==> src/rtl/scan_pkg.sv <==
// ============================================================================
// Module : scan_pkg
// Brief  : Shared constants, state type and hex-to-7-segment lookup for the
//          8-digit scan controller.
// Rev    : 1.0  initial release
// ============================================================================
`default_nettype none

package scan_pkg;

    localparam int         NUM_DIG    = 8;
    localparam logic [2:0] SEL_EN_ON  = 3'b100;
    localparam logic [2:0] SEL_EN_OFF = 3'b000;
    localparam logic [7:0] SEG_BLANK  = 8'hFF;

    typedef enum logic [0:0] {
        ST_OFF  = 1'b0,
        ST_SCAN = 1'b1
    } scan_state_e;

    // Active-low {g,f,e,d,c,b,a}
    function automatic logic [6:0] hex2seg(input logic [3:0] nib);
        logic [6:0] seg;
        case (nib)
            4'h0:    seg = 7'h40;
            4'h1:    seg = 7'h79;
            4'h2:    seg = 7'h24;
            4'h3:    seg = 7'h30;
            4'h4:    seg = 7'h19;
            4'h5:    seg = 7'h12;
            4'h6:    seg = 7'h02;
            4'h7:    seg = 7'h78;
            4'h8:    seg = 7'h00;
            4'h9:    seg = 7'h10;
            4'hA:    seg = 7'h08;
            4'hB:    seg = 7'h03;
            4'hC:    seg = 7'h46;
            4'hD:    seg = 7'h21;
            4'hE:    seg = 7'h06;
            default: seg = 7'h0E;
        endcase
        return seg;
    endfunction

endpackage

`default_nettype wire

==> src/rtl/scan_ctrl_8dig_hex2seg7.sv <==
// ============================================================================
// Module : hex2seg7
// Brief  : Combinational nibble to active-low seven-segment pattern.
// Rev    : 1.0  initial release
// ============================================================================
`default_nettype none

module hex2seg7
    import scan_pkg::*;
(
    input  logic [3:0] i_nib,
    output logic [6:0] o_seg
);

    assign o_seg = hex2seg(i_nib);

endmodule

`default_nettype wire

==> src/rtl/scan_ctrl_8dig.sv <==
// ============================================================================
// Module : scan_ctrl_8dig
// Brief  : Time-multiplexed scan controller for an 8-digit seven-segment
//          display with frame-aligned shadow-register value updates.
// Rev    : 1.0  initial release
// ============================================================================
`default_nettype none

module scan_ctrl_8dig
    import scan_pkg::*;
#(
    parameter int DIV_CNT = 100000
)
(
    input  logic        clk_i,
    input  logic        rst_n_i,
    input  logic        en_i,
    input  logic        load_i,
    input  logic [31:0] value_i,
    input  logic [7:0]  dp_i,
    input  logic [7:0]  blank_i,
    output logic [2:0]  sel_o,
    output logic [2:0]  sel_en_o,
    output logic [7:0]  seg_o,
    output logic        load_ack_o
);

    localparam int              PW          = (DIV_CNT > 2) ? $clog2(DIV_CNT) : 1;
    localparam logic [PW-1:0]   c_PRESC_MAX = PW'(DIV_CNT - 1);

    scan_state_e          r_state_q,  w_state_d;
    logic [PW-1:0]        r_presc_q,  w_presc_d;
    logic [2:0]           r_sel_q,    w_sel_d;
    logic [2:0]           r_sel_en_q, w_sel_en_d;
    logic [7:0]           r_seg_q,    w_seg_d;
    logic                 r_ack_q,    w_ack_d;
    logic [31:0]          r_val_q,    w_val_d;
    logic [NUM_DIG-1:0]   r_dp_q,     w_dp_d;
    logic [31:0]          r_sh_val_q, w_sh_val_d;
    logic [NUM_DIG-1:0]   r_sh_dp_q,  w_sh_dp_d;
    logic                 r_pend_q,   w_pend_d;

    logic                 w_tick;
    logic                 w_boundary;
    logic                 w_apply;
    logic [3:0]           w_nib;
    logic [6:0]           w_seg7;

    assign w_tick     = (r_state_q == ST_SCAN) && (r_presc_q == c_PRESC_MAX);
    assign w_boundary = en_i && w_tick && (r_sel_q == 3'd7);
    // While dark there is no frame to tear, so a pending value lands at once
    assign w_apply    = r_pend_q && ((r_state_q == ST_OFF) || w_boundary);

    // Segment data is looked up from next-state sel/display so it tracks sel_o
    assign w_nib = w_val_d[{w_sel_d, 2'b00} +: 4];

    hex2seg7 u_hex2seg7 (
        .i_nib (w_nib),
        .o_seg (w_seg7)
    );

    always_comb begin
        w_state_d  = en_i ? ST_SCAN : ST_OFF;
        w_presc_d  = r_presc_q;
        w_sel_d    = r_sel_q;
        w_sel_en_d = en_i ? SEL_EN_ON : SEL_EN_OFF;
        w_val_d    = r_val_q;
        w_dp_d     = r_dp_q;
        w_sh_val_d = r_sh_val_q;
        w_sh_dp_d  = r_sh_dp_q;
        w_pend_d   = r_pend_q;
        w_ack_d    = w_apply;
        w_seg_d    = SEG_BLANK;

        if (!en_i) begin
            w_presc_d = '0;
            w_sel_d   = 3'd0;
        end else if (r_state_q == ST_SCAN) begin
            if (w_tick) begin
                w_presc_d = '0;
                w_sel_d   = r_sel_q + 3'd1;
            end else begin
                w_presc_d = r_presc_q + 1'b1;
            end
        end

        if (w_apply) begin
            w_val_d  = r_sh_val_q;
            w_dp_d   = r_sh_dp_q;
            w_pend_d = 1'b0;
        end

        // A load coinciding with an apply is queued for the following boundary
        if (load_i) begin
            w_sh_val_d = value_i;
            w_sh_dp_d  = dp_i;
            w_pend_d   = 1'b1;
        end

        if (en_i && !blank_i[w_sel_d]) begin
            w_seg_d = {~w_dp_d[w_sel_d], w_seg7};
        end
    end

    always_ff @(posedge clk_i or negedge rst_n_i) begin
        if (!rst_n_i) begin
            r_state_q  <= ST_OFF;
            r_presc_q  <= '0;
            r_sel_q    <= 3'd0;
            r_sel_en_q <= SEL_EN_OFF;
            r_seg_q    <= SEG_BLANK;
            r_ack_q    <= 1'b0;
            r_val_q    <= '0;
            r_dp_q     <= '0;
            r_sh_val_q <= '0;
            r_sh_dp_q  <= '0;
            r_pend_q   <= 1'b0;
        end else begin
            r_state_q  <= w_state_d;
            r_presc_q  <= w_presc_d;
            r_sel_q    <= w_sel_d;
            r_sel_en_q <= w_sel_en_d;
            r_seg_q    <= w_seg_d;
            r_ack_q    <= w_ack_d;
            r_val_q    <= w_val_d;
            r_dp_q     <= w_dp_d;
            r_sh_val_q <= w_sh_val_d;
            r_sh_dp_q  <= w_sh_dp_d;
            r_pend_q   <= w_pend_d;
        end
    end

    assign sel_o      = r_sel_q;
    assign sel_en_o   = r_sel_en_q;
    assign seg_o      = r_seg_q;
    assign load_ack_o = r_ack_q;

endmodule

`default_nettype wire

==> config.mk <==
export PLATFORM = ihp-sg13g2
export DESIGN_NAME = scan_ctrl_8dig
export DESIGN_NICKNAME = d
export VERILOG_FILES = /design/src/rtl/scan_pkg.sv /design/src/rtl/scan_ctrl_8dig_hex2seg7.sv /design/src/rtl/scan_ctrl_8dig.sv
export SDC_FILE = /design/constraint.sdc
export NUM_CORES = 1
export LEC_CHECK = 0
export ABC_AREA = 1
export BUFFER_PORTS_ARGS = -buffer_cell sg13g2_buf_2
export CORE_MARGIN = 20
export CORE_UTILIZATION = 30
export CTS_BUF_LIST = sg13g2_buf_8
export DETAILED_ROUTE_END_ITERATION = 16
export GPL_TIMING_DRIVEN = 0
export PLACE_DENSITY = 0.47
export SLEW_MARGIN = 20
export SYNTH_ARGS = -nofsm -noshare
export SYNTH_HDL_FRONTEND = slang
export SYNTH_SLANG_ARGS = --single-unit
export TNS_END_PERCENT = 10
==> constraint.sdc <==
create_clock -name clk_i -period 1.7 [get_ports clk_i]
set_input_delay 0.34 -clock clk_i [delete_from_list [all_inputs] [get_ports clk_i]]
set_output_delay 0.34 -clock clk_i [all_outputs]
set_load 0.01 [all_outputs]
==> summary.txt, run 1 <==
Logic synthesis
  – Post-Syn Area: 9610 sq um
  – Sequential area share after synthesis: 0.566
  – Top FF cell, synth: dfrbpq_1
  – Syn Area/Cell: 16.4 sq um
  – Largest area contributor in the netlist: dfrbpq_1
  – Yosys reg bits: 111
  – Unique cell type count in the Yosys netlist: 29
  – Post-synthesis cell count: 585
  – Top cells by count, synth: 132 x nand2_1, 111 x dfrbpq_1, 78 x nand3_1, 51 x inv_1, 44 x o21ai_1
  – Synth top area share: 0.566
  – Warnings, synthesis: 1
  – Top-count cell post-synth: nand2_1
  – Ranking of synthesized cells by area: dfrbpq_1 57%, nand2_1 10%, nand3_1 7.4%

Finish
  – Net count, final: 842
  – Share of cells above drive strength 1: 0.200
  – Final Non-Filler Cells: 789
  – Final cell area excluding filler cells: 11900 sq um
  – Diode count: 0
  – Area growth, synth to finish: 24.1%

Drt
  – Vias: 4578
  – WL Metal4: 753 um
  – Post-route ant nets: 0
  – DRC: 0
  – Via density: 5.80
  – Router iterations before antenna repair: 4
  – Routed wire per std cell: 26.9 um
  – DRT iter0 DRCs: 191
  – WL Metal2: 11.1 mm
  – Top Metal Used: Metal4
  – Final WL: 21.2 mm
  – Metal3 wire len: 9.35 mm

Worst setup path
  – Crit path kind: flip-flop to flip-flop
  – Worst Path Max Fanout: 2
  – Slowest CP cell: dfrbpq_1
  – Cell count along the critical path: 31
  – CP Buf/Inv Count: 29
  – Critical path's most frequent cell: buf_1
  – Critical Path Start: r_presc_q[16]
  – Critical path arrival: 2.66 ns
  – Worst reg2reg startpoint: r_presc_q[16]
  – Worst path max stage delay: 0.19 ns
  – Crit. End Element: flip-flop
  – Setup crit start kind: flip-flop
  – Worst R2R Path Depth: 31
  – Crit path required time: 1.83 ns
  – Delay-heaviest family, CP: buffers and inverters

Die
  – Initial Utilization: 0.310
  – Core area: 31000 sq um
  – Row cnt: 46
  – Die Wd: 219 um
  – I/O pin count: 67
  – Die area: 48000 sq um
  – TAP cells: 0
  – Die H: 219 um

Timing
  – Fin worst setup slack: -0.830 ns
  – Unrepaired setup endpoints after global routing: yes
  – Crit share post-route: 1.49
  – Slew margin rel.: 0.889
  – Slew Viols, Final: 0
  – Final setup vio count: 18
  – Worst slew pin tran: 0.279 ns
  – Number of max-fanout violations in the final report: 1
  – Clk_skew: 0.0194 ns
  – Max Fclk: 0.395 GHz
  – Clock period minus worst slack: 2.53 ns
  – Final-report hold violation count: 0

Placement
  – HPWL Detailed: 15.8 mm
  – PortBufs: 63
  – Dpl cell area: 10500 sq um
  – RD Place Congestion: 0.497
  – # placed instances: 693

GRT
  – First-pass GRT wire length: 31.9 mm
  – Vias in the first global route: 4830
  – Largest net degree at the start of global routing: 17
  – Total gr overflow: 0
  – GRT Util Overall: 0.0587
  – Initial antenna violation count: 0

Run
  – Max-Cap Viols: 0

Status
  – Status: finished with violations
  – Failing checks: max-fanout violations, negative setup slack

Clock tree
  – Clk sinks: 111
  – Reg clk slew, reported paths: 0.04 ns
  – Cts bufs inserted: 17
  – Clock Root Buffer: buf_8
  – CTS H-tree lvls: 4
  – CTS tree: built
  – Clock buffer depth: 2
  – Clock Latency Late Sink: 0.24 ns

Hold path
  – Worst Hold Class: input port to flip-flop
  – Hold Path Stages: 1
  – Hold Crit Start: en_i

Power and ir drop
  – Pwr Density: 495 nW/um^2
  – Peak VDD IR: 5460 uV
  – Leakage Power: 1250 nW
worst reg2reg max path: cells and delay by family, from the launching register on:
kind / cells / stage delay, ns
flip-flops: 1 / 0.19
AND/OR/NAND/NOR: 2 / 0.17
buffers and inverters: 29 / 2.05
stage by stage:
stage                     TNS, ns  total power [mW]  hold WS, ns   util  setup WS (ns)
final                       -6.86              5.90        0.203  0.384         -0.830
after global routing       -11.41              6.12        0.130  0.384         -0.956
after CTS                   -5.08              5.92        0.182  0.371         -0.489
after detailed placement   -12.73              4.48        0.282  0.339          -1.04
after global placement     -35.32              4.45        0.278  0.329         -0.651
after floorplan            -0.871              4.25        0.267      -         -0.126
sequential cells by signal, summed over array words and instances, names as in the netlist:
signal      count
r_sh_val_q     32
r_val_q        32
r_pend_q        1
r_dp_q          8
r_sh_dp_q       8
load_ack_o      1
sel_en_o        1
seg_o           8
r_presc_q      17
sel_o           3
layer usage:
metal   vias up  GRT usage
Metal1     2403          -
Metal2     2050      0.143
Metal3      125     0.0966
Metal4        0   0.000459
Metal5        -          0
layout by cell type, fill, tap and decap left out, drive strengths merged:
cell    count
a21o        1
nand2     139
a22oi       3
nor3       17
nor2       34
and3        3
nand3      78
o21ai      44
a221oi      1
nand3b      1
nand4       1
and2        3
inv        56
dfrbpq    111
buf       235
mux2       27
nor2b       5
a21oi      17
nand2b     11
tielo       2
worst paths after layout:
path / slack, ns / to
max: -0.83 / r_presc_q[16]
max in group asynchronous: 0.35 / r_sh_val_q[31]
min reg2reg: 0.29 / r_val_q[17]
max reg2reg: -0.83 / r_presc_q[16]
min: 0.20 / sel_en_o[2]
min in group asynchronous: 0.50 / r_presc_q[9]
area by class of cell:
cell class              instances  area [sq um]
fillers                      1996         19100
flip-flops and latches        111          5440
repair buffers                186          1740
inverters                      55           316
plain buffers                  32           415
clock buffers                  17           401
clock inverters                 1          5.44
multi-input cells             385          3590
tie cells                       2          14.5
timing repair:
action	CTS	global route
hold buffers	0	0
setup endpoints to repair	29	35
pin swaps	21	12
setup buffers	48	33
gates resized for setup	51	29
report_power, final:
group / switching (mW) / internal [mW]
combinational: 0.364 / 0.323
sequential: 0.0547 / 3.82
clock: 0.607 / 0.731
cells by family after synthesis:
kind of cell / synth area share
other: 0.000755
DFF: 0.566
AOI/OAI and AO/OA: 0.0638
buffers and inverters: 0.0698
muxes: 0.0510
and+or+nand+nor: 0.249
No activity file was read; power rests on OpenSTA's default activity.
==> inputs of run 2 (changes only) <==
Settings changed: ABC_AREA 1 to unset, CAP_MARGIN set to 20, REMOVE_ABC_BUFFERS set to 1.
==> summary.txt, run 2 <==
Finish
  – # fillers: 2015 (was 1996)
  – Layout Utilization: 0.361 (was 0.384)
  – Net count, final: 649 (was 842)
  – Area growth, synth to finish: 18.3% (was 24.1%)
  – Share of cells above drive strength 1: 0.243 (was 0.200)
  – Registers with the most flip-flops: r_sh_val_q (32), r_val_q (32), r_presc_q (17) (unchanged)
  – Commonest non-fill, non-tap cell in the layout: dfrbpq_1 (was nand2_1)
  – Commonest cells after routing, fill and taps aside: 100 x dfrbpq_1, 89 x mux2_1, 73 x buf_1 (was 121 x nand2_1, 119 x buf_1, 108 x dfrbpq_1)
  – Diode count: 0 (unchanged)

Logic synthesis
  – Unique cell type count in the Yosys netlist: 35 (was 29)
  – Yosys reg bits: 111 (unchanged)
  – Top FF cell, synth: dfrbpq_1 (unchanged)
  – Synth top area share: 0.555 (was 0.566)
  – Ranking of synthesized cells by area: dfrbpq_1 56%, mux2_1 16%, mux4_1 5.1% (was dfrbpq_1 57%, nand2_1 10%, nand3_1 7.4%)
  – Largest area contributor in the netlist: dfrbpq_1 (unchanged)
  – Post-synthesis cell count: 445 (was 585)
  – Post-Syn Area: 9800 sq um (was 9610 sq um)
  – Syn Area/Cell: 22.0 sq um (was 16.4 sq um)
  – Warnings, synthesis: 1 (unchanged)
  – Top-count cell post-synth: dfrbpq_1 (was nand2_1)
  – Top cells by count, synth: 111 x dfrbpq_1, 89 x mux2_1, 28 x nor2_1, 24 x nand2_1, 21 x inv_1 (was 132 x nand2_1, 111 x dfrbpq_1, 78 x nand3_1, 51 x inv_1, 44 x o21ai_1)
  – Sequential area share after synthesis: 0.555 (was 0.566)

Die
  – Die H: 221 um (was 219 um)
  – Row cnt: 47 (was 46)
  – Die area: 48700 sq um (was 48000 sq um)
  – Die Wd: 221 um (was 219 um)
  – I/O pin count: 67 (unchanged)
  – Initial Utilization: 0.306 (was 0.310)
  – Core area: 32100 sq um (was 31000 sq um)
  – TAP cells: 0 (unchanged)

Power and ir drop
  – Leakage Power: 1350 nW (was 1250 nW)
  – Pwr Density: 515 nW/um^2 (was 495 nW/um^2)
  – Peak VDD IR: 7610 uV (was 5460 uV)
  – Power Total: 5.97 mW (was 5.90 mW)

Timing
  – Clk_skew: 0.00595 ns (was 0.0194 ns)
  – Hold slack: 0.257 ns (was 0.203 ns)
  – Fin worst setup slack: -0.469 ns (was -0.830 ns)
  – Unrepaired setup endpoints after global routing: yes (unchanged)
  – Final-report hold violation count: 0 (unchanged)
  – Setup_tns: -3.39 ns (was -6.86 ns)
  – Final setup vio count: 8 (was 18)
  – Crit share post-route: 1.28 (was 1.49)
  – Clock period minus worst slack: 2.17 ns (was 2.53 ns)
  – Number of max-fanout violations in the final report: 1 (unchanged)
  – Max Fclk: 0.461 GHz (was 0.395 GHz)
  – Worst slew pin tran: 0.399 ns (was 0.279 ns)
  – Slew margin rel.: 0.841 (was 0.889)
  – Slew Viols, Final: 0 (unchanged)

Worst setup path
  – Crit. End Element: flip-flop (unchanged)
  – Crit path kind: flip-flop to flip-flop (unchanged)
  – Critical path arrival: 2.26 ns (was 2.66 ns)
  – Crit path required time: 1.79 ns (was 1.83 ns)
  – Worst Path Max Fanout: 8 (was 2)
  – Setup crit start kind: flip-flop (unchanged)

Clock tree
  – CTS tree: built (unchanged)
  – Cts bufs inserted: 17 (unchanged)
  – Clock Root Buffer: buf_8 (unchanged)
  – Clk sinks: 111 (unchanged)
  – CTS H-tree lvls: 4 (unchanged)
  – Reg clk slew, reported paths: 0.03 ns (was 0.04 ns)
  – Post-CTS Hold Buffers: 0 (unchanged)
  – Clock buffer depth: 2 (unchanged)
  – Clock Latency Late Sink: 0.23 ns (was 0.24 ns)

Placement
  – PortBufs: 64 (was 63)
  – Place WS: -1.68 ns (was -1.04 ns)
  – RD Place Congestion: 0.497 (about the same)
  – HPWL Detailed: 13.8 mm (was 15.8 mm)

Drt
  – Via density: 6.18 (was 5.80)
  – Top Metal Used: Metal4 (unchanged)
  – Router iterations before antenna repair: 4 (unchanged)
  – Routed wire per std cell: 30.7 um (was 26.9 um)
  – Metal3 wire len: 8.24 mm (was 9.35 mm)
  – Final WL: 18.3 mm (was 21.2 mm)
  – DRT iter0 DRCs: 146 (was 191)
  – WL Metal4: 185 um (was 753 um)
  – Post-route ant nets: 0 (unchanged)
  – DRC: 0 (unchanged)
  – Vias: 3686 (was 4578)
  – WL Metal2: 9.90 mm (was 11.1 mm)

Run
  – Max-Cap Viols: 0 (unchanged)

Hold path
  – Worst Hold Class: input port to flip-flop (unchanged)

GRT
  – Vias in the first global route: 4016 (was 4830)
  – First-pass GRT wire length: 28.2 mm (was 31.9 mm)
  – Initial antenna violation count: 0 (unchanged)
  – Total gr overflow: 0 (unchanged)
  – GRT Util Overall: 0.0519 (was 0.0587)
  – Largest net degree at the start of global routing: 17 (unchanged)

Status
  – Status: finished with violations (unchanged)
  – Failing checks: max-fanout violations, negative setup slack (unchanged)
[run 2: changes by cell type in the layout (fill, tap and decap cells not counted), moves of 9 or more]
cell,delta
buf_1,-46
inv_1,-29
mux2_1,+62
mux4_1,+13
nand2_1,-99
nand2_2,-16
nand3_1,-62
o21ai_1,-29
xnor2_1,+9
[run 2: path summary, 6_finish.rpt]
check                      slack (ns)  cells after the start          from           to
setup / recovery                -0.47                     16  r_presc_q[6]     seg_o[5]
hold / removal                   0.26                      1          en_i  sel_en_o[2]
setup reg to reg                -0.47                     16  r_presc_q[6]     seg_o[5]
hold reg to reg                  0.29                      2    r_val_q[5]   r_val_q[5]
max in group asynchronous        0.68                      4       rst_n_i   r_val_q[8]
min in group asynchronous        0.46                      2       rst_n_i  r_val_q[18]
[run 2: cells by family after synthesis]
kind of cell,after synthesis,share of synthesized area
XOR/XNOR,16,0.0237
AO/OA/AOI/OAI,38,0.0402
AND/OR/NAND/NOR,124,0.113
flip-flops,111,0.555
multiplexers,103,0.217
other,1,0.000741
buffers and inverters,52,0.0496
[run 2: repair_timing]
action / CTS / global route
setup endpoints to repair: 41 / 12
pin swaps: 20 / 12
resized for setup: 70 / 10
cloned: 0 / 0
setup buffers: 39 / 12
[run 2: layout make-up]
class	instances	area [sq um]	area share
timing repair buffer	161	1620	0.140
clock inverter	1	5.44	0.000470
clock buffer	17	401	0.0346
inverter	23	143	0.0124
tie	2	14.5	0.00125
multi-input combinational	281	3950	0.341
sequential	111	5460	0.471
[run 2: metal layers]
layer | vias up | global-route usage
Metal1 | 1972 | -
Metal4 | 0 | 0
Metal3 | 35 | 0.0834
Metal2 | 1679 | 0.129
Metal5 | - | 0
[run 2: power by group]
group,switching [mW],internal [mW]
Sequential,0.0996,3.86
Clock,0.599,0.731
Combinational,0.276,0.405
[run 2: stage by stage]
step                cell area, sq um  std cells
floorplan                       9450        417
global placement               10000        481
detailed placement             10400        532
CTS                            11500        584
global route                   11600        596
finish                         11600        596
[run 2: critical path: stages, from the launching register on]
cell,delay (ns)
dfrbpq_1,0.20
nor2_2,0.09
and4_2,0.22
nand4_1,0.10
and2_2,0.13
inv_4,0.05
buf_4,0.10
buf_8,0.09
buf_8,0.09
mux4_1,0.24
a22oi_1,0.08
nand4_1,0.12
buf_4,0.12
buf_1,0.09
inv_1,0.07
o21ai_1,0.08
a221oi_1,0.13
==> inputs of run 3 (changes only) <==
Settings changed: ABC_AREA set to 1.
==> summary.txt, run 3 (same netlist as run 1, synthesis figures left out) <==
Status
  – Status: finished with violations (unchanged)
  – Failing checks: max-fanout violations, negative setup slack (unchanged)

Drt
  – Metal3 wire len: 8.39 mm (was 8.24 mm)
  – Via density: 5.87 (was 6.18)
  – WL Metal2: 10.8 mm (was 9.90 mm)
  – Router iterations before antenna repair: 4 (unchanged)
  – Vias: 4272 (was 3686)
  – DRT iter0 DRCs: 171 (was 146)
  – Top Metal Used: Metal4 (unchanged)
  – WL Metal4: 322 um (was 185 um)
  – Post-route ant nets: 0 (unchanged)
  – Final WL: 19.5 mm (was 18.3 mm)
  – DRC: 0 (unchanged)
  – Routed wire per std cell: 26.8 um (was 30.7 um)

Clock tree
  – Cts bufs inserted: 17 (unchanged)
  – Clk sinks: 111 (unchanged)
  – Clock buffer depth: 2 (unchanged)
  – CTS H-tree lvls: 4 (unchanged)
  – Reg clk slew, reported paths: 0.03 ns (about the same)
  – Clock Latency Late Sink: 0.24 ns (was 0.23 ns)
  – Clock Root Buffer: buf_8 (unchanged)
  – CTS tree: built (unchanged)

Worst setup path
  – R2r setup slk: -0.60 ns (was -0.47 ns)
  – Critical path's most frequent cell: nand2_2
  – Worst R2R Path Depth: 24 (was 16)
  – Worst path max stage delay: 0.21 ns (was 0.24 ns)
  – Crit path kind: flip-flop to flip-flop (unchanged)
  – Critical path arrival: 2.42 ns (was 2.26 ns)
  – Worst reg2reg startpoint: sel_en_o[2] (was r_presc_q[6])
  – Worst Path Max Fanout: 7 (was 8)
  – Critical-path cell list: inv_4 -> nor3_2 -> nand2_2 -> nor2_2 -> nand3_1 -> nor2b_2 -> nand3_1 -> nand2_2 -> buf_8 -> nand2_2 -> buf_8 -> buf_16 -> buf_16 -> buf_1 -> o21ai_1 -> nor2_1 -> o21ai_1 -> nand2_1 -> nand2_2 -> buf_8 -> nor2b_2 -> buf_1 -> nand2_1 -> and2_1 (was nor2_2 -> and4_2 -> nand4_1 -> and2_2 -> inv_4 -> buf_4 -> buf_8 -> buf_8 -> mux4_1 -> a22oi_1 -> nand4_1 -> buf_4 -> buf_1 -> inv_1 -> o21ai_1 -> a221oi_1)
  – Crit. End Element: flip-flop (unchanged)
  – Crit path required time: 1.83 ns (was 1.79 ns)
  – Setup crit start kind: flip-flop (unchanged)
  – Slowest CP cell: dfrbpq_2 (was mux4_1)
  – RR Endpoint: seg_o[6] (was seg_o[5])

Timing
  – Clock period minus worst slack: 2.30 ns (was 2.17 ns)
  – Number of max-fanout violations in the final report: 1 (unchanged)
  – Unrepaired setup endpoints after global routing: yes (unchanged)
  – Final setup vio count: 12 (was 8)
  – Final-report hold violation count: 0 (unchanged)
  – Slew margin rel.: 0.903 (was 0.841)
  – Worst slew pin tran: 0.243 ns (was 0.399 ns)
  – Clk_skew: 0.00829 ns (was 0.00595 ns)
  – Max Fclk: 0.435 GHz (was 0.461 GHz)
  – Fin worst setup slack: -0.597 ns (was -0.469 ns)
  – Slew Viols, Final: 0 (unchanged)
  – Crit share post-route: 1.35 (was 1.28)

Die
  – Initial Utilization: 0.310 (was 0.306)
  – TAP cells: 0 (unchanged)
  – Die Wd: 219 um (was 221 um)
  – Die H: 219 um (was 221 um)
  – Row cnt: 46 (was 47)
  – Die area: 48000 sq um (was 48700 sq um)
  – Core area: 31000 sq um (was 32100 sq um)
  – I/O pin count: 67 (unchanged)

Placement
  – RD Place Congestion: 0.488 (was 0.497)
  – Dpl cell area: 10300 sq um (was 10400 sq um)
  – PortBufs: 64 (unchanged)
  – HPWL Detailed: 14.8 mm (was 13.8 mm)
  – # placed instances: 678 (was 532)

Finish
  – Registers with the most flip-flops: r_sh_val_q (32), r_val_q (32), r_presc_q (17) (unchanged)
  – Final cell area excluding filler cells: 11400 sq um (was 11600 sq um)
  – Final Non-Filler Cells: 728 (was 596)
  – Commonest non-fill, non-tap cell in the layout: nand2_1 (was dfrbpq_1)
  – Layout Utilization: 0.366 (was 0.361)
  – Commonest cells after routing, fill and taps aside: 122 x nand2_1, 106 x dfrbpq_1, 78 x nand3_1 (was 100 x dfrbpq_1, 89 x mux2_1, 73 x buf_1)
  – Area growth, synth to finish: 18.3% (about the same)
  – Net count, final: 781 (was 649)
  – Diode count: 0 (unchanged)
  – Share of cells above drive strength 1: 0.203 (was 0.243)

GRT
  – First-pass GRT wire length: 30.1 mm (was 28.2 mm)
  – Largest net degree at the start of global routing: 17 (unchanged)
  – Initial antenna violation count: 0 (unchanged)
  – Vias in the first global route: 4476 (was 4016)
  – Total gr overflow: 0 (unchanged)
  – GRT Util Overall: 0.0560 (was 0.0519)

Run
  – Max-Cap Viols: 0 (unchanged)

Hold path
  – Hold Path Stages: 1 (unchanged)
  – Hold Crit Start: en_i (unchanged)
  – Hold EP: sel_en_o[2] (unchanged)
  – Worst Hold Class: input port to flip-flop (unchanged)

Power and ir drop
  – Peak VDD IR: 4920 uV (was 7610 uV)
  – Pwr Density: 514 nW/um^2 (was 515 nW/um^2)
  – Leakage Power: 1290 nW (was 1350 nW)
## run 3: worst max-delay path by stage
stage / start / endpoint / slack, ns / cells past startpoint
final: sel_en_o[2] / seg_o[6] / -0.60 / 24
after global routing: r_presc_q[15] / seg_o[3] / -0.80 / 22
after floorplan: sel_en_o[2] / seg_o[6] / -0.68 / 18
after global placement: sel_en_o[2] / seg_o[3] / -1.52 / 19
after detailed placement: sel_en_o[2] / seg_o[3] / -1.50 / 25
after CTS: sel_en_o[2] / seg_o[3] / -0.57 / 24
## run 3: what timing repair did
action,CTS,global route
gates resized for setup,53,27
hold buffers,0,0
setup endpoints to repair,53,35
setup buffers,26,8
endpoints found under the hold margin,0,0
pin swaps,19,18
## run 3: layout make-up
type	instances	area [sq um]
Fill cell	2002	19700
Inverter	55	325
Sequential cell	111	5450
Clock inverter	1	5.44
Multi-Input combinational cell	385	3580
Tie cell	2	14.5
Timing Repair Buffer	157	1600
Clock buffer	17	401
## run 3: critical path, delay by kind of cell, from the launching register on
family | cells | cell delay, ns
buffers and inverters | 8 | 0.61
AND/OR/NAND/NOR | 14 | 1.09
AO/OA/AOI/OAI | 2 | 0.27
flip-flops | 1 | 0.21
## run 3: metal layers
layer,vias to the layer above,track usage
Metal4,0,0
Metal3,58,0.0870
Metal1,2292,-
Metal5,-,0
Metal2,1922,0.143
## run 3: where the power goes
part           switching, mW  internal [mW]
clock                  0.612          0.731
sequential            0.0534           3.82
combinational          0.337          0.289
total                   1.00           4.84
## run 3: through the flow
step	setup TNS [ns]	power (mW)	setup slack, ns	hold WS, ns
finish	-4.59	5.85	-0.597	0.244
floorplan	-6.63	4.21	-0.682	0.268
detailed placement	-26.47	4.44	-1.50	0.281
CTS	-4.35	5.85	-0.567	0.239
global placement	-67.48	4.41	-1.52	0.278
global route	-7.60	6.07	-0.804	0.225
